<file path="src/rtl/hazard_pkg.sv">
// hazard_pkg -- shared types for the hazard controller.
//   state_e  : control FSM states (ST_MDWAIT only when HAZARD_MULDIV_EN is defined)
//   FWD_*    : E-operand forwarding selects
//   CNT_W    : stall/kill counter width (holds values up to 3)
//   sat_dec  : decrement that sticks at zero
package hazard_pkg;

  localparam logic [1:0] FWD_RF = 2'b00;
  localparam logic [1:0] FWD_M  = 2'b01;
  localparam logic [1:0] FWD_W  = 2'b10;

  localparam int CNT_W = $clog2(4);

  typedef enum logic [1:0] {
    ST_RUN    = 2'd0,
    ST_LSTALL = 2'd1,
    ST_FLUSH  = 2'd2
`ifdef HAZARD_MULDIV_EN
    , ST_MDWAIT = 2'd3
`endif
  } state_e;

  function automatic logic [CNT_W-1:0] sat_dec(input logic [CNT_W-1:0] v);
    return (v == '0) ? '0 : v - 1'b1;
  endfunction

endpackage

</file>
<file path="src/rtl/hazard_ctrl_if.sv">
// hazard_ctrl_if -- pipeline <-> hazard controller bundle.
//   D stage : rs1_d, rs2_d, re1_d, re2_d
//   E stage : rs1_e, rs2_e, rd_e, we_e, is_load_e, redirect_e, md_start_e
//   M/W     : rd_m, we_m, rd_w, we_w; md_done from the multi-cycle unit
//   Outputs : stall_f, stall_d, bubble_e, kill_f, kill_d, fwd_a_sel, fwd_b_sel
// master = pipeline side, slave = hazard_ctrl.
interface hazard_ctrl_if #(parameter int ADDR_W = 5);
  logic [ADDR_W-1:0] rs1_d, rs2_d, rs1_e, rs2_e, rd_e, rd_m, rd_w;
  logic              re1_d, re2_d, we_e, we_m, we_w;
  logic              is_load_e, redirect_e, md_start_e, md_done;
  logic              stall_f, stall_d, bubble_e, kill_f, kill_d;
  logic [1:0]        fwd_a_sel, fwd_b_sel;

  modport master (
    output rs1_d, rs2_d, rs1_e, rs2_e, rd_e, rd_m, rd_w,
           re1_d, re2_d, we_e, we_m, we_w,
           is_load_e, redirect_e, md_start_e, md_done,
    input  stall_f, stall_d, bubble_e, kill_f, kill_d, fwd_a_sel, fwd_b_sel
  );

  modport slave (
    input  rs1_d, rs2_d, rs1_e, rs2_e, rd_e, rd_m, rd_w,
           re1_d, re2_d, we_e, we_m, we_w,
           is_load_e, redirect_e, md_start_e, md_done,
    output stall_f, stall_d, bubble_e, kill_f, kill_d, fwd_a_sel, fwd_b_sel
  );
endinterface

</file>
<file path="src/rtl/hazard_fwd_sel.sv">
// hazard_fwd_sel -- forwarding select for one E operand (combinational).
//   rs          : operand source index in E
//   rd_m, we_m  : M-stage destination / write enable
//   rd_w, we_w  : W-stage destination / write enable
//   sel         : FWD_M beats FWD_W beats FWD_RF; index 0 never forwards
module hazard_fwd_sel
  import hazard_pkg::*;
#(
  parameter int ADDR_W = 5
) (
  input  logic [ADDR_W-1:0] rs,
  input  logic [ADDR_W-1:0] rd_m,
  input  logic              we_m,
  input  logic [ADDR_W-1:0] rd_w,
  input  logic              we_w,
  output logic [1:0]        sel
);
  always_comb begin
    sel = FWD_RF;
    if (we_m && rd_m == rs && rd_m != '0)      sel = FWD_M;
    else if (we_w && rd_w == rs && rd_w != '0) sel = FWD_W;
  end
endmodule

</file>
<file path="src/rtl/hazard_ctrl.sv">
// hazard_ctrl -- pipeline hazard controller: forwarding, load-use stall,
// redirect kill and (optionally) multi-cycle unit wait.
//   clk  : clock, rising edge
//   rst  : synchronous active-high reset
//   bus  : hazard_ctrl_if.slave (pipeline indices/enables in, stall/kill/fwd out)
// Config macro: HAZARD_MULDIV_EN enables the MDWAIT state driven by
// md_start_e / md_done; without it those inputs are ignored.
// Control outputs are combinational from state and current inputs so a hazard
// stalls in the cycle it is seen; rst gates every output low.
module hazard_ctrl
  import hazard_pkg::*;
#(
  parameter int ADDR_W         = 5,
  parameter int KILL_DEPTH     = 2,
  parameter int LOAD_STALL_CYC = 1
) (
  input  logic            clk,
  input  logic            rst,
  hazard_ctrl_if.slave    bus
);

  localparam logic [CNT_W-1:0] KILL_LD  = CNT_W'(KILL_DEPTH - 1);
  localparam logic [CNT_W-1:0] STALL_LD = CNT_W'(LOAD_STALL_CYC - 1);

  state_e           state_q, state_d;
  logic [CNT_W-1:0] cnt_q, cnt_d;
  logic             load_use;
  logic             stall, kill;
  logic [1:0]       sel_a, sel_b;

  hazard_fwd_sel #(.ADDR_W(ADDR_W)) u_fwd_a (
    .rs(bus.rs1_e), .rd_m(bus.rd_m), .we_m(bus.we_m),
    .rd_w(bus.rd_w), .we_w(bus.we_w), .sel(sel_a)
  );

  hazard_fwd_sel #(.ADDR_W(ADDR_W)) u_fwd_b (
    .rs(bus.rs2_e), .rd_m(bus.rd_m), .we_m(bus.we_m),
    .rd_w(bus.rd_w), .we_w(bus.we_w), .sel(sel_b)
  );

  assign load_use = bus.is_load_e && bus.we_e && bus.rd_e != '0 &&
                    ((bus.re1_d && bus.rs1_d == bus.rd_e) ||
                     (bus.re2_d && bus.rs2_d == bus.rd_e));

`ifndef HAZARD_MULDIV_EN
  logic unused_md;
  assign unused_md = bus.md_start_e | bus.md_done;
`endif

  always_comb begin
    state_d = state_q;
    cnt_d   = cnt_q;
    stall   = 1'b0;
    kill    = 1'b0;
    if (bus.redirect_e) begin
      // Redirect wins over everything except reset; any stall in flight is dropped.
      kill = 1'b1;
      if (KILL_DEPTH > 1) begin
        state_d = ST_FLUSH;
        cnt_d   = KILL_LD;
      end else begin
        state_d = ST_RUN;
        cnt_d   = '0;
      end
    end else begin
      case (state_q)
        ST_FLUSH: begin
          // D is being squashed, so a load-use hazard here is ignored.
          kill  = 1'b1;
          cnt_d = sat_dec(cnt_q);
          if (cnt_d == '0) state_d = ST_RUN;
        end
        ST_LSTALL: begin
          stall = 1'b1;
          cnt_d = sat_dec(cnt_q);
          if (cnt_d == '0) state_d = ST_RUN;
        end
`ifdef HAZARD_MULDIV_EN
        ST_MDWAIT: begin
          stall = 1'b1;
          if (bus.md_done) state_d = ST_RUN;
        end
`endif
        default: begin
          state_d = ST_RUN;
          cnt_d   = '0;
`ifdef HAZARD_MULDIV_EN
          if (bus.md_start_e) begin
            stall   = 1'b1;
            state_d = ST_MDWAIT;
          end else
`endif
          if (load_use) begin
            stall = 1'b1;
            if (LOAD_STALL_CYC > 1) begin
              state_d = ST_LSTALL;
              cnt_d   = STALL_LD;
            end
          end
        end
      endcase
    end
  end

  always_ff @(posedge clk) begin
    if (rst) begin
      state_q <= ST_RUN;
      cnt_q   <= '0;
    end else begin
      state_q <= state_d;
      cnt_q   <= cnt_d;
    end
  end

  assign bus.stall_f   = stall && !rst;
  assign bus.stall_d   = stall && !rst;
  assign bus.bubble_e  = stall && !rst;
  assign bus.kill_f    = kill && !rst;
  assign bus.kill_d    = kill && !rst;
  assign bus.fwd_a_sel = rst ? FWD_RF : sel_a;
  assign bus.fwd_b_sel = rst ? FWD_RF : sel_b;

endmodule

</file>
<file path="src/flat_wrapper.sv">
// flat-port wrapper written by rule: the top's interface ports become plain ports
module hazard_ctrl_flat import hazard_pkg::*;
#(
  parameter int ADDR_W         = 5,
  parameter int KILL_DEPTH     = 2,
  parameter int LOAD_STALL_CYC = 1
)
  (clk, rst, bus_rs1_d, bus_rs2_d, bus_rs1_e, bus_rs2_e, bus_rd_e, bus_rd_m, bus_rd_w, bus_re1_d, bus_re2_d, bus_we_e, bus_we_m, bus_we_w, bus_is_load_e, bus_redirect_e, bus_md_start_e, bus_md_done, bus_stall_f, bus_stall_d, bus_bubble_e, bus_kill_f, bus_kill_d, bus_fwd_a_sel, bus_fwd_b_sel);
  hazard_ctrl_if #(.ADDR_W(ADDR_W)) bus_i ();
  input  logic clk;
  input  logic rst;
  input wire logic [$bits(bus_i.rs1_d)-1:0] bus_rs1_d;
  input wire logic [$bits(bus_i.rs2_d)-1:0] bus_rs2_d;
  input wire logic [$bits(bus_i.rs1_e)-1:0] bus_rs1_e;
  input wire logic [$bits(bus_i.rs2_e)-1:0] bus_rs2_e;
  input wire logic [$bits(bus_i.rd_e)-1:0] bus_rd_e;
  input wire logic [$bits(bus_i.rd_m)-1:0] bus_rd_m;
  input wire logic [$bits(bus_i.rd_w)-1:0] bus_rd_w;
  input wire logic [$bits(bus_i.re1_d)-1:0] bus_re1_d;
  input wire logic [$bits(bus_i.re2_d)-1:0] bus_re2_d;
  input wire logic [$bits(bus_i.we_e)-1:0] bus_we_e;
  input wire logic [$bits(bus_i.we_m)-1:0] bus_we_m;
  input wire logic [$bits(bus_i.we_w)-1:0] bus_we_w;
  input wire logic [$bits(bus_i.is_load_e)-1:0] bus_is_load_e;
  input wire logic [$bits(bus_i.redirect_e)-1:0] bus_redirect_e;
  input wire logic [$bits(bus_i.md_start_e)-1:0] bus_md_start_e;
  input wire logic [$bits(bus_i.md_done)-1:0] bus_md_done;
  output wire logic [$bits(bus_i.stall_f)-1:0] bus_stall_f;
  output wire logic [$bits(bus_i.stall_d)-1:0] bus_stall_d;
  output wire logic [$bits(bus_i.bubble_e)-1:0] bus_bubble_e;
  output wire logic [$bits(bus_i.kill_f)-1:0] bus_kill_f;
  output wire logic [$bits(bus_i.kill_d)-1:0] bus_kill_d;
  output wire logic [$bits(bus_i.fwd_a_sel)-1:0] bus_fwd_a_sel;
  output wire logic [$bits(bus_i.fwd_b_sel)-1:0] bus_fwd_b_sel;
  assign bus_i.rs1_d = bus_rs1_d;
  assign bus_i.rs2_d = bus_rs2_d;
  assign bus_i.rs1_e = bus_rs1_e;
  assign bus_i.rs2_e = bus_rs2_e;
  assign bus_i.rd_e = bus_rd_e;
  assign bus_i.rd_m = bus_rd_m;
  assign bus_i.rd_w = bus_rd_w;
  assign bus_i.re1_d = bus_re1_d;
  assign bus_i.re2_d = bus_re2_d;
  assign bus_i.we_e = bus_we_e;
  assign bus_i.we_m = bus_we_m;
  assign bus_i.we_w = bus_we_w;
  assign bus_i.is_load_e = bus_is_load_e;
  assign bus_i.redirect_e = bus_redirect_e;
  assign bus_i.md_start_e = bus_md_start_e;
  assign bus_i.md_done = bus_md_done;
  assign bus_stall_f = bus_i.stall_f;
  assign bus_stall_d = bus_i.stall_d;
  assign bus_bubble_e = bus_i.bubble_e;
  assign bus_kill_f = bus_i.kill_f;
  assign bus_kill_d = bus_i.kill_d;
  assign bus_fwd_a_sel = bus_i.fwd_a_sel;
  assign bus_fwd_b_sel = bus_i.fwd_b_sel;
  hazard_ctrl #(.ADDR_W(ADDR_W), .KILL_DEPTH(KILL_DEPTH), .LOAD_STALL_CYC(LOAD_STALL_CYC)) u_core (.clk(clk), .rst(rst), .bus(bus_i));
endmodule
</file>
<file path="config.mk">
export PLATFORM = ihp-sg13g2
export DESIGN_NAME = hazard_ctrl_flat
export DESIGN_NICKNAME = d
export VERILOG_FILES = /design/src/rtl/hazard_pkg.sv /design/src/rtl/hazard_ctrl_if.sv /design/src/rtl/hazard_fwd_sel.sv /design/src/rtl/hazard_ctrl.sv /design/src/flat_wrapper.sv
export SDC_FILE = /design/constraint.sdc
export NUM_CORES = 1
export LEC_CHECK = 0
export ABC_CLOCK_PERIOD_IN_PS = 800
export BUFFER_PORTS_ARGS = -buffer_cell sg13g2_buf_4
export CAP_MARGIN = 0
export CORE_AREA = 20 20 83 86
export CTS_CLUSTER_SIZE = 4
export DETAILED_ROUTE_END_ITERATION = 10
export DIE_AREA = 0 0 103 106
export PLACE_DENSITY = 0.56
export SLEW_MARGIN = 5
export SYNTH_ARGS = -nofsm -noshare
export SYNTH_HDL_FRONTEND = slang
export SYNTH_SLANG_ARGS = --single-unit
</file>
<file path="constraint.sdc">
create_clock -name clk -period 0.8 [get_ports clk]
set_input_delay 0.04 -clock clk [delete_from_list [all_inputs] [get_ports clk]]
set_output_delay 0.04 -clock clk [all_outputs]
set_load 0.02 [all_outputs]
</file>
==> metrics list, run 1 <==
* Worst-case reg-to-reg path depth: 2
* Share of synthesized cell area in and, or, nand and nor gates: 0.290
- Summed over all failing endpoints, the final setup total negative slack is -435 ps.
- Summing internal, switching and leakage power gives 0.688 mW.
- TritonCTS clock tree: done
* DR DRC count: 0
- Buffers on Ports: 52
* Hold slack: 93.2 ps
- Antenna violations before repair: 0
* Synthesis-to-finish area growth: 129%
- Metal3 layer usage reported by global route: 0.0879
* Hold Fails Final Rpt: 0
- Along the worst hold path, the cell count comes to 3.
- The internal portion of the total power is 0.521 mW.
- The worst setup path is captured at an output port.
- Drt pass-1 iters: 2
- Cells after DPL: 135
- 1st-iter DRT viols: 18
* Number of sinks handled by clock tree synthesis: 3
* Nets: 189
* Part of the Yosys area used for sequential elements: 0.154
- Across every metal layer, demand over resource in global routing totals 0.0505.
- The worst register-to-register path begins at u_core.state_q[1]$_SDFFE_PP0P_.
- Of the total power, the share spent switching nets is 0.243.
- The number of global-route vias before repair was 788.
- Entering global routing, the biggest net connects 6 pins.
- Across the run, the number of max-cap violations was 0.
* Tightest Pin Transition: 156 ps
- Ratio of cells with drive above 1 in the final layout: 0.458
* Critical path class: input port to output port
- Final worst-path cycle share: 1.16
- For this design, the slowest cell found on the critical path is sg13g2_nor4_2.
* Capture endpoint of the worst hold path: u_core.cnt_q[0]$_SDFF_PP0_
- Routed WL: 3930 µm
- The die covers 0.0109 mm².
* Antenna Cells: 0
- After routing the design area is 0.00219 mm².
- Post-route antenna net violation count: 0
* Clock network power share: 0.183
- The floorplan step defined a core boundary enclosing 0.00377 mm².
* Skew final: 2.96 ps
* Number of different library cells in the post-synthesis netlist: 18
- Clock-pin slew was measured on the worst setup and hold paths at 30 ps.
- Overall die width: 103 µm
- In this run the most critical hold path is launched from bus_redirect_e.
* Std cell rows: 16
- Worst R2R End: u_core.cnt_q[0]$_SDFF_PP0_
- The share of total power dissipated in sequential elements is 0.305.
- Measured against its own limit, the worst slew margin works out to 0.938.
* Highest fanout seen on the critical path: 2
* Worst-skew pair later-pin latency: 140 ps
- Gr busiest metal: Metal2
- The complex-gate fraction of the synthesized area was 0.0531.
* Relative contribution of combinational cells to total power: 0.511
- Setup repair after global routing missed its margin: yes
- DP Area: 0.00181 mm²
- Post-synthesis mux area share: 0
- Final min period: 927 ps
- For this configuration, the core starts out at a cell density of 0.253.
- Final weighted congestion in routability-driven placement: 0.591
- Clock buffers created by TritonCTS: 3
- After detailed routing, the Metal4 layer carries 32 µm of wire.
* Cell area after synthesis: 956 µm²
- Flip-flop and latch count after synthesis: 3
* Leakage: 124 nW
- The first global-routing pass estimated 5630 µm of wire.
* Total global routing overflow: 0
- Number of vias per cell: 4.93
- The library cells used most frequently in the layout, excluding fill and tap cells, are sg13g2_buf_4, sg13g2_xor2_1, sg13g2_buf_1, sg13g2_buf_8, sg13g2_xnor2_1.
* Total via count in the routed design: 700
* Routed wire length per instance: 27.7 µm
* Synth Area per Inst: 13.9 µm²
- Setup violations, final: 6
- The setup check on the worst reg-to-reg path leaves a slack of 290 ps.
* Failing checks: negative setup slack
* Cell type group with the largest total delay on the critical path: simple AND/OR/NAND/NOR gates
* Instance count of the mapped netlist: 69
- By area, the combinational part of the netlist is dominated by XOR/XNOR gates.
* Crit-path cells: buf_4 > xor2_1 > nor4_2 > nand3_1 > a221oi_1 > buf_2 > buf_8
- Req. time, crit path: 760 ps
- CTS built an H-tree with a depth of 1.
- The tree is rooted in a sg13g2_buf_2.
* Switching Power: 0.167 mW
* Number of max-slew violations in the final report: 0
* Power density over the cells: 314 mW/mm²
- The library cell used most frequently in the layout, excluding fill and tap cells, is sg13g2_buf_4.
- Critical Path Start Type: input port
- The run finished, with violations left.
- The flow inserted 0 tap cells.
* Routed length on Metal2: 1940 µm
- For this run, the number of standard cells in the final layout without fillers is 142.
- Crit-path max cell delay: 170 ps
- For this design the top-level I/O count stands at 55.
* Yosys synthesis warning count: 1
- The number of buffers and inverters on the critical path is 3.
- Data arrival, critical path: 890 ps
- The floorplan step set the die height to 106 µm.
- Worst-case setup margin in the final layout: -127 ps
- Xor and xnor area share after synthesis: 0.455
- Pins over their fanout limit: 0
* Maximum clock frequency: 1080 MHz
- In this run the worst hold path is classified as input port to flip-flop.
- No sink is reached through more buffers than the 2 on the longest clock path.
- The routed design uses 1960 µm of Metal3 wire.
- Metal2 Track Usage GR: 0.116
- Worst IR Drop VDD: 2.49 mV
- In the global route stage, Metal4 resource usage came out at 0.00184.
-- state kept, by name (all words and copies together) (netlist names) --
name            count
u_core.state_q      1
u_core.cnt_q        2
-- worst reg2reg max path: stages, from the launching register on --
cell             delay, ps
sg13g2_dfrbpq_1        190
sg13g2_a21oi_1          80
sg13g2_nor3_1          100
-- cell families after synthesis --
group           count (synthesis)
other cells                     1
flops                           3
compound gates                  5
simple gates                   24
xor+xnor                       30
buf+inv                         6
-- power groups by stage --
| stage | Combinational (mW) | Clock, mW | Sequential [mW] |
|---|---|---|---|
| detailed placement | 0.280 | 0 | 0.212 |
| global route | 0.373 | 0.144 | 0.210 |
| floorplan | 0.0957 | 0 | 0.211 |
| CTS | 0.321 | 0.131 | 0.210 |
| global placement | 0.275 | 0 | 0.211 |
| finish | 0.352 | 0.126 | 0.210 |
-- cells in the mapped netlist --
cell type / n / area share
sg13g2_a21oi_1: 2 / 0.019
sg13g2_a221oi_1: 1 / 0.015
sg13g2_and4_1: 1 / 0.015
sg13g2_buf_1: 3 / 0.023
sg13g2_dfrbpq_1: 3 / 0.15
sg13g2_inv_1: 3 / 0.017
sg13g2_nand3_1: 4 / 0.038
sg13g2_nand4_1: 1 / 0.011
sg13g2_nor2_1: 2 / 0.015
sg13g2_nor2b_1: 4 / 0.038
sg13g2_nor3_1: 1 / 0.0095
sg13g2_nor4_1: 5 / 0.057
sg13g2_nor4_2: 2 / 0.046
sg13g2_o21ai_1: 2 / 0.019
sg13g2_or4_1: 4 / 0.061
sg13g2_tiehi: 1 / 0.0076
sg13g2_xnor2_1: 8 / 0.12
sg13g2_xor2_1: 22 / 0.33
-- routing by layer --
| metal | part of all wire | up-vias |
|---|---|---|
| Metal1 | - | 391 |
| Metal2 | 0.49 | 301 |
| Metal3 | 0.50 | 8 |
| Metal4 | 0.0081 | 0 |
| Metal5 | 0 | - |
-- through the flow --
stage / worst slack [ps] / utilization
floorplan: -133 / -
global placement: -193 / 0.480
detailed placement: -205 / 0.480
CTS: -89.7 / 0.546
global route: -175 / 0.580
finish: -127 / 0.580
-- repair_timing --
item	4_1_cts	5_1_grt
setup buffers	3	1
hold buffers	0	0
gates resized for setup	18	10
pin swaps	13	10
hold endpoints to repair	0	0
cloned	0	0
setup endpoints to repair	7	7
-- final cells by class --
cell class	instances	area, µm²
Timing Repair Buffer	70	1160
Inverter	3	16.3
Tie cell	3	21.8
Fill cell	207	1590
Clock inverter	1	5.44
Clock buffer	3	27.2
Sequential cell	3	147
Multi-Input combinational cell	59	811
-- worst max path at each step --
stage	slack, ps	cells after the start	to	startpoint
floorplan	-130	5	bus_stall_d	bus_rd_e[0]
CTS	-90	7	bus_stall_f	bus_rs1_d[3]
finish	-130	7	bus_stall_f	bus_rd_e[4]
global route	-180	7	bus_stall_f	bus_rs2_d[2]
detailed placement	-200	6	bus_bubble_e	bus_rd_e[0]
global placement	-190	6	bus_bubble_e	bus_rd_e[0]
Note: power is estimated with default switching activity, not from simulation.
==> inputs of run 2 (changes only) <==
--- a/config.mk
+++ b/config.mk
@@ -13,6 +13,7 @@
 export DETAILED_ROUTE_END_ITERATION = 10
 export DIE_AREA = 0 0 103 106
 export PLACE_DENSITY = 0.56
+export REMOVE_ABC_BUFFERS = 1
 export SLEW_MARGIN = 5
 export SYNTH_ARGS = -nofsm -noshare
 export SYNTH_HDL_FRONTEND = slang
==> run 2 against run 1 <==
Against the previous run:
- the flow still finishes with violations (negative setup slack)
- sequential share of layout area up 0.051 points
- clock skew about the same
- combinational power fell by 3%
- non-clock buffer count grew 2
- final cell count rose by 1.4%
- worst setup slack worse by 2.1 ps
- sequential cell count unchanged
- count of clock-buffer cells in the layout unchanged
- total power decreased by 2.0%
- clock power hardly changed
- critical path depth unchanged
- worst hold slack gained 4.2 ps
==> metrics list, run 2 (synthesis gave the netlist of run 1 again) <==
- The run finished, with violations left.
* Failing checks: negative setup slack
- Number of max-slew violations in the final report: 0
* Nature of the critical path endpoint: output port
- Worst R2R End: u_core.cnt_q[0]$_SDFF_PP0_
- For this design, the slowest cell found on the critical path is sg13g2_a221oi_1.
- Std cell rows: 16
- Of all nets on the critical path, the largest fanout is 3.
- Setup repair after global routing missed its margin: yes
- Starting utilization of the core area: 0.253
* DR DRC count: 0
- Number of ports placed on the die boundary: 55
* Worst-case reg-to-reg path depth: 2
* Sequential cell area in the final layout: 147 µm²
- Clock transition at the registers of the reported paths: 30 ps
- CTS Hold Buffers Added: 0
- STA classifies the critical path startpoint as an input port.
* Number of levels the H-tree was split into: 1
* Post-route antenna net violation count: 0
- At the later pin of the worst-skew pair, clock insertion delay measures 130 ps.
- The worst setup path is of the input port to output port kind.
- Along the worst hold path, the cell count comes to 3.
* Number of vias per cell: 4.92
- Data arrival, critical path: 890 ps
* Nets: 191
- Ratio of cells with drive above 1 in the final layout: 0.451
* Overall die width: 103 µm
- In the final layout, the multi-input gates occupy 815 µm².
- Die Span Y: 106 µm
- Synthesis-to-finish area growth: 127%
- For the pin with the worst max-slew slack, the measured transition is 158 ps.
- The worst hold path terminates at u_core.cnt_q[0]$_SDFF_PP0_.
- Hold Fails Final Rpt: 0
* Commonest non-fill, non-tap cell in the layout: sg13g2_buf_4
- TritonCTS built the clock tree.
- IR analysis of the VDD net gives a maximum drop of 1.46 mV.
* Root cell of the clock tree: sg13g2_buf_2
- The number of global-route vias before repair was 787.
* Startpoint of the worst-slack reg-to-reg timing path: u_core.state_q[1]$_SDFFE_PP0P_
- Power density over the cells: 310 mW/mm²
* Setup violations, final: 7
* Crit-path cells: buf_4 > xor2_1 > nor4_2 > nand3_1 > a221oi_1 > buf_2 > buf_8
* Drt pass-1 iters: 4
- Tot GR Track Use: 0.0470
- Largest register FFs: 2
- Total global routing overflow: 0
- Worst slack at placement: -142 ps
- Max Buffers Root-to-Sink: 2
- Derived from the worst setup path, the maximum achievable clock frequency is 1080 MHz.
* Headroom to the max-slew limit: 0.937
- For the finished layout, the period the worst path requires is 929 ps.
- Antenna violations before repair: 0
- Across all setup checks in the final design, the least slack found is -129 ps.
* 1st-iter DRT viols: 16
* Req. time, crit path: 760 ps
- Worst R2R Setup Slack: 280 ps
- Ranked by flip-flop count, first place goes to u_core.cnt_q.
- Clock tree synthesis inserted a total of 3 buffers.
- Hold path start: bus_redirect_e
- Skew final: 3.06 ps
- Routed wire length per instance: 26.6 µm
- The largest registers in the layout are u_core.cnt_q: 2 flops, u_core.state_q: 1 flops.
* Number of sinks handled by clock tree synthesis: 3
- During placement, the flow inserted port buffers numbering 52.
- Max-cap violations: 0
- Leakage: 125 nW
- Pins over their fanout limit: 0
* Final worst-path cycle share: 1.16
* Routed WL: 3830 µm
- The congestion estimate from routability-driven global placement came to 0.598.
- After floorplanning, the core was sized to cover 0.00377 mm².
- 0 antenna diodes ended up in the layout.
- Once detailed placement completed, the half-perimeter wirelength came to 3230 µm.
- The design draws 0.674 mW.
- Largest net degree at the start of global routing: 6
* # Taps: 0
- The first global-routing pass estimated 5410 µm of wire.
- Crit-path max cell delay: 170 ps
- Leaving out fill and tap cells, the most frequent cells in the layout are sg13g2_buf_4, sg13g2_xor2_1, sg13g2_buf_1, sg13g2_buf_8, sg13g2_xnor2_1.
- Worst min path class: input port to flip-flop
* Fill cells: 206
* Total Die Area: 0.0109 mm²
- Total via count in the routed design: 708
## run 2: worst max path at each step
stage | from | end | slack (ps) | cells past startpoint
2_1_floorplan | bus_rd_e[4] | bus_bubble_e | -260 | 4
3_3_place_gp | bus_rd_e[2] | bus_stall_d | -120 | 6
3_5_place_dp | bus_rd_e[2] | bus_bubble_e | -140 | 6
4_1_cts | bus_rd_m[3] | bus_fwd_a_sel[1] | -80 | 6
5_1_grt | bus_rs1_d[4] | bus_bubble_e | -210 | 7
6_report | bus_rd_e[2] | bus_bubble_e | -130 | 7
## run 2: stage by stage
stage,utilization,setup TNS (ps),hold slack [ps],cells,instance area [µm²]
floorplan,-,-766,95.9,68,949
global placement,0.482,-668,238,136,1820
detailed placement,0.482,-765,240,136,1820
CTS,0.523,-485,96.7,143,1970
global route,0.575,-1120,107,144,2170
finish,0.575,-684,97.4,144,2170
## run 2: routing by layer
metal / vias to the layer above / routed length (µm) / track usage
Metal3: 8 / 2060 / 0.0915
Metal1: 392 / - / -
Metal4: 0 / 23 / 0
Metal5: - / 0 / 0
Metal2: 308 / 1750 / 0.0966
## run 2: power by group
group	internal, mW	switching, mW
logic	0.227	0.114
clock network	0.0768	0.0473
registers	0.208	0.00165
total	0.512	0.162
## run 2: worst max-delay path: cells and delay by family
kind,cells,cell delay [ps]
AOI/OAI and AO/OA,1,170
and+or+nand+nor,2,270
buffers and inverters,3,310
xor gates and xnor gates,1,100
## run 2: area by class of cell
cell class	instances	share of cell area
Clock buffer	3	0.0125
Clock inverter	1	0.00251
Inverter	3	0.00752
Multi-Input combinational cell	59	0.375
Sequential cell	3	0.0677
Tie cell	3	0.0100
Timing Repair Buffer	72	0.525
## run 2: timing repair
item                       4_1_cts  5_1_grt
gates resized for setup         10       15
pin swaps                       12       12
setup buffers                    3        1
setup endpoints to repair        7        7
==> inputs of run 3 (changes only) <==
--- a/config.mk
+++ b/config.mk
@@ -5,6 +5,7 @@
 export SDC_FILE = /design/constraint.sdc
 export NUM_CORES = 1
 export LEC_CHECK = 0
+export ABC_AREA = 1
 export ABC_CLOCK_PERIOD_IN_PS = 800
 export BUFFER_PORTS_ARGS = -buffer_cell sg13g2_buf_4
 export CAP_MARGIN = 0
@@ -12,7 +13,8 @@
 export CTS_CLUSTER_SIZE = 4
 export DETAILED_ROUTE_END_ITERATION = 10
 export DIE_AREA = 0 0 103 106
-export PLACE_DENSITY = 0.56
+export GPL_ROUTABILITY_DRIVEN = 0
+export PLACE_DENSITY = 0.63
 export REMOVE_ABC_BUFFERS = 1
 export SLEW_MARGIN = 5
 export SYNTH_ARGS = -nofsm -noshare
==> run 3 against run 2 <==
Against the previous run:
- maximum frequency up 20%
- register-to-register slack worse by 50 ps
- critical endpoint is now bus_stall_d
- the flow now finishes without violations
- final area down 7.9%
==> metrics list, run 3 <==
- In this run the static leakage power is 127 nW.
- Clock tree synthesis inserted a total of 3 buffers.
- The detailed router finished its first iteration with 29 violations.
- Tot GR Track Use: 0.0526
- Synth top area share: 0.156
- The sequential cells in the finished layout cover a total of 147 µm².
* Hold Fails Final Rpt: 0
- Startpoint of the worst-slack reg-to-reg timing path: u_core.state_q[1]$_SDFFE_PP0P_
- Summed over all nets, wire length on Metal4 after detailed routing comes to 65 µm.
- The run finished with clean final reports.
- The mapped netlist covers 0.00121 mm².
- Routed wire length per instance: 22.1 µm
- # Taps: 0
- Top cell type by total area after synthesis: sg13g2_nand2_1
- For the worst-skew pair, the clock arrives at the later sink with an insertion delay of 140 ps.
- Once routing completed, OpenROAD measured the worst setup slack at 24.2 ps.
- u_core.cnt_q holds more flip-flops than any other register.
* Final min period: 776 ps
- For the final database, setup skew stands at 4.68 ps.
- The final route contains 881 vias.
- The library cell used most frequently in the layout, excluding fill and tap cells, is sg13g2_buf_4.
- Overall die width: 103 µm
- For the pin with the worst max-slew slack, the measured transition is 139 ps.
* Critical path endpoint: bus_stall_d
- Of the cells placed in the final design, the portion with a size suffix greater than 1 is 0.356.
- Part of the Yosys area used for sequential elements: 0.121
- Antenna violations before repair: 0
* Largest net degree at the start of global routing: 7
- The signal on the critical path passes through nor2_2 > nand3_1 > a21oi_2 > buf_4.
- During I/O placement, the number of pins put on the boundary was 55.
- The largest registers in the layout are u_core.cnt_q: 2 flops, u_core.state_q: 1 flops.
- On the critical path, the stage with the largest delay is an instance of sg13g2_dfrbpq_1.
- Fill cells: 231
- In this run the number of H-tree levels came out at 1.
- The repair_antennas step left the layout with diodes totalling 0.
- Clock network power share: 0.200
- The area growth from synthesis to layout is 65.2%.
- Worst R2R Setup Slack: 230 ps
* DR DRC count: 0
* Worst R2R End: u_core.cnt_q[0]$_SDFF_PP0_
- The die covers 0.0109 mm².
* Worst IR Drop VDD: 2.09 mV
- Nature of the critical path endpoint: output port
- In this run the remaining antenna-violating nets after routing total 0.
- Measured along the y axis, the die boundary spans 106 µm.
* TritonCTS clock tree: done
- After detailed routing, the number of vias per cell comes to 4.98.
* Critical Path Start Type: flip-flop
- Starting utilization of the core area: 0.321
- The worst hold path belongs to the class input port to flip-flop.
* Max-cap violations: 0
- Pins over their fanout limit: 0
- Footprint of the multi-input gates: 938 µm²
- In this run the deepest clock path goes through 2 buffers.
- Headroom to the max-slew limit: 0.945
- In this run the tool buffered the top-level ports with 52 buffer cells.
- The tree is rooted in a sg13g2_buf_2.
- Critical path origin: u_core.state_q[1]$_SDFFE_PP0P_
* Most common library cells after synthesis: sg13g2_nand2_1, sg13g2_nor2_1, sg13g2_inv_1
- Setup repair after global routing missed its margin: yes
* Worst-case reg-to-reg path depth: 3
- DP Area: 0.00196 mm²
- Final hold analysis gives a worst-case slack of 58.9 ps.
* Internal power: 0.465 mW
- After detailed routing, the wire length on Metal2 is 1840 µm.
- The HPWL after detailed placement is 3630 µm.
- Data on the critical path is required at its endpoint by 760 ps.
- After clock tree synthesis, the clock-pin slew on the worst setup and hold paths is 30 ps.
* Data arrival, critical path: 740 ps
* Drt pass-1 iters: 5
* Flip-flop and latch count after synthesis: 3
- Static timing analysis puts the maximum clock frequency at 1290 MHz.
* Sw Share: 0.277
* Highest fanout seen on the critical path: 3
- The setup path with the least slack is of type flip-flop to output port.
- Share of power burned in registers: 0.326
* Highest-count cells in the layout ignoring fill and taps: sg13g2_buf_4, sg13g2_nand2_1, sg13g2_inv_1, sg13g2_nor2_1, sg13g2_xnor2_1
* Routed WL: 3920 µm
- Switching Power: 0.178 mW
* Number of different library cells in the post-synthesis netlist: 23
- The share of total power dissipated in combinational logic is 0.474.
- Final non-filler cell area: 0.00200 mm²
* Instance count of the mapped netlist: 122
- Setup violations remaining at the end of the flow were counted as 0.
* Wire length of the first global-routing pass: 6260 µm
* Metal3 routed WL: 2010 µm
* Final worst-path cycle share: 0.970
- Core region area: 0.00377 mm²
- The total overflow left after global routing is 0.
- Synth Area per Inst: 9.92 µm²
- For this run, the number of Yosys warnings is 1.
- The number of global-route vias before repair was 966.
- Power density over the cells: 322 mW/mm²
* Crit-path max cell delay: 180 ps
- CTS Hold Buffers Added: 0
* Dominant cell by count in the synthesized netlist: sg13g2_nand2_1
- Ys flop type: sg13g2_dfrbpq_1
- Number of sinks handled by clock tree synthesis: 3
- Nets: 224
* Largest register FFs: 2
* Worst slack at placement: 67.0 ps
- Once layout is complete, the utilization of the core stands at 0.530.
- The max-slew violation total from the final report was 0.
- Std cell rows: 16
- In the final timing run, aggregate negative setup slack is 0 ps.
* Synth area leaders: sg13g2_nand2_1, sg13g2_dfrbpq_1, sg13g2_xnor2_1
-- run 3: critical path: cells and delay by family, from the launching register on --
family / cells / cell delay (ps)
AOI/OAI and AO/OA: 1 / 100
buffers and inverters: 1 / 130
DFF: 1 / 180
and+or+nand+nor: 2 / 170
-- run 3: kinds of logic (layout without fill, tap and decap cells) --
family	Yosys count	in the layout	synth area share
buffers and inverters	20	73	0.105
DFF	3	3	0.121
AOI/OAI and AO/OA	9	9	0.0704
other	1	3	0.00600
xor gates and xnor gates	18	18	0.216
and+or+nand+nor	71	71	0.481
-- run 3: what timing repair did --
item	CTS	global route
setup buffers	0	0
setup endpoints to repair	3	3
pin swaps	1	1
resized for setup	1	1
-- run 3: cell type report --
type,count,area share
clock inverters,1,0.00272
multi-input cells,98,0.469
inverters,17,0.0526
repair buffers,52,0.377
flip-flops and latches,3,0.0735
clock buffers,3,0.0136
tie cells,3,0.0109
-- run 3: worst min path at each step --
stage / startpoint / to / slack [ps] / cells after the start
floorplan: rst / u_core.cnt_q[1]$_SDFF_PP0_ / 100 / 1
CTS: rst / u_core.state_q[1]$_SDFFE_PP0P_ / 60 / 2
detailed placement: rst / u_core.state_q[1]$_SDFFE_PP0P_ / 210 / 2
finish: rst / u_core.state_q[1]$_SDFFE_PP0P_ / 60 / 2
global route: rst / u_core.state_q[1]$_SDFFE_PP0P_ / 60 / 2
global placement: rst / u_core.state_q[1]$_SDFFE_PP0P_ / 210 / 2
-- run 3: layer usage --
| layer | GRT usage | vias to the layer above | part of all wire |
|---|---|---|---|
| Metal1 | - | 483 | - |
| Metal2 | 0.125 | 378 | 0.47 |
| Metal3 | 0.0902 | 18 | 0.51 |
| Metal4 | 0 | 2 | 0.017 |
| Metal5 | 0 | - | 0.0015 |
-- run 3: power groups by stage --
| stage | clock network (mW) | logic (mW) | registers, mW |
|---|---|---|---|
| after floorplan | 0 | 0.126 | 0.211 |
| after global placement | 0 | 0.295 | 0.211 |
| after detailed placement | 0 | 0.304 | 0.211 |
| after CTS | 0.132 | 0.305 | 0.209 |
| after global routing | 0.145 | 0.337 | 0.209 |
| final | 0.129 | 0.305 | 0.209 |
-- run 3: metrics by stage --
step	cells	total power [mW]
after global placement	173	0.506
after detailed placement	173	0.515
after CTS	177	0.646
after global routing	177	0.691
final	177	0.643
after floorplan	121	0.336
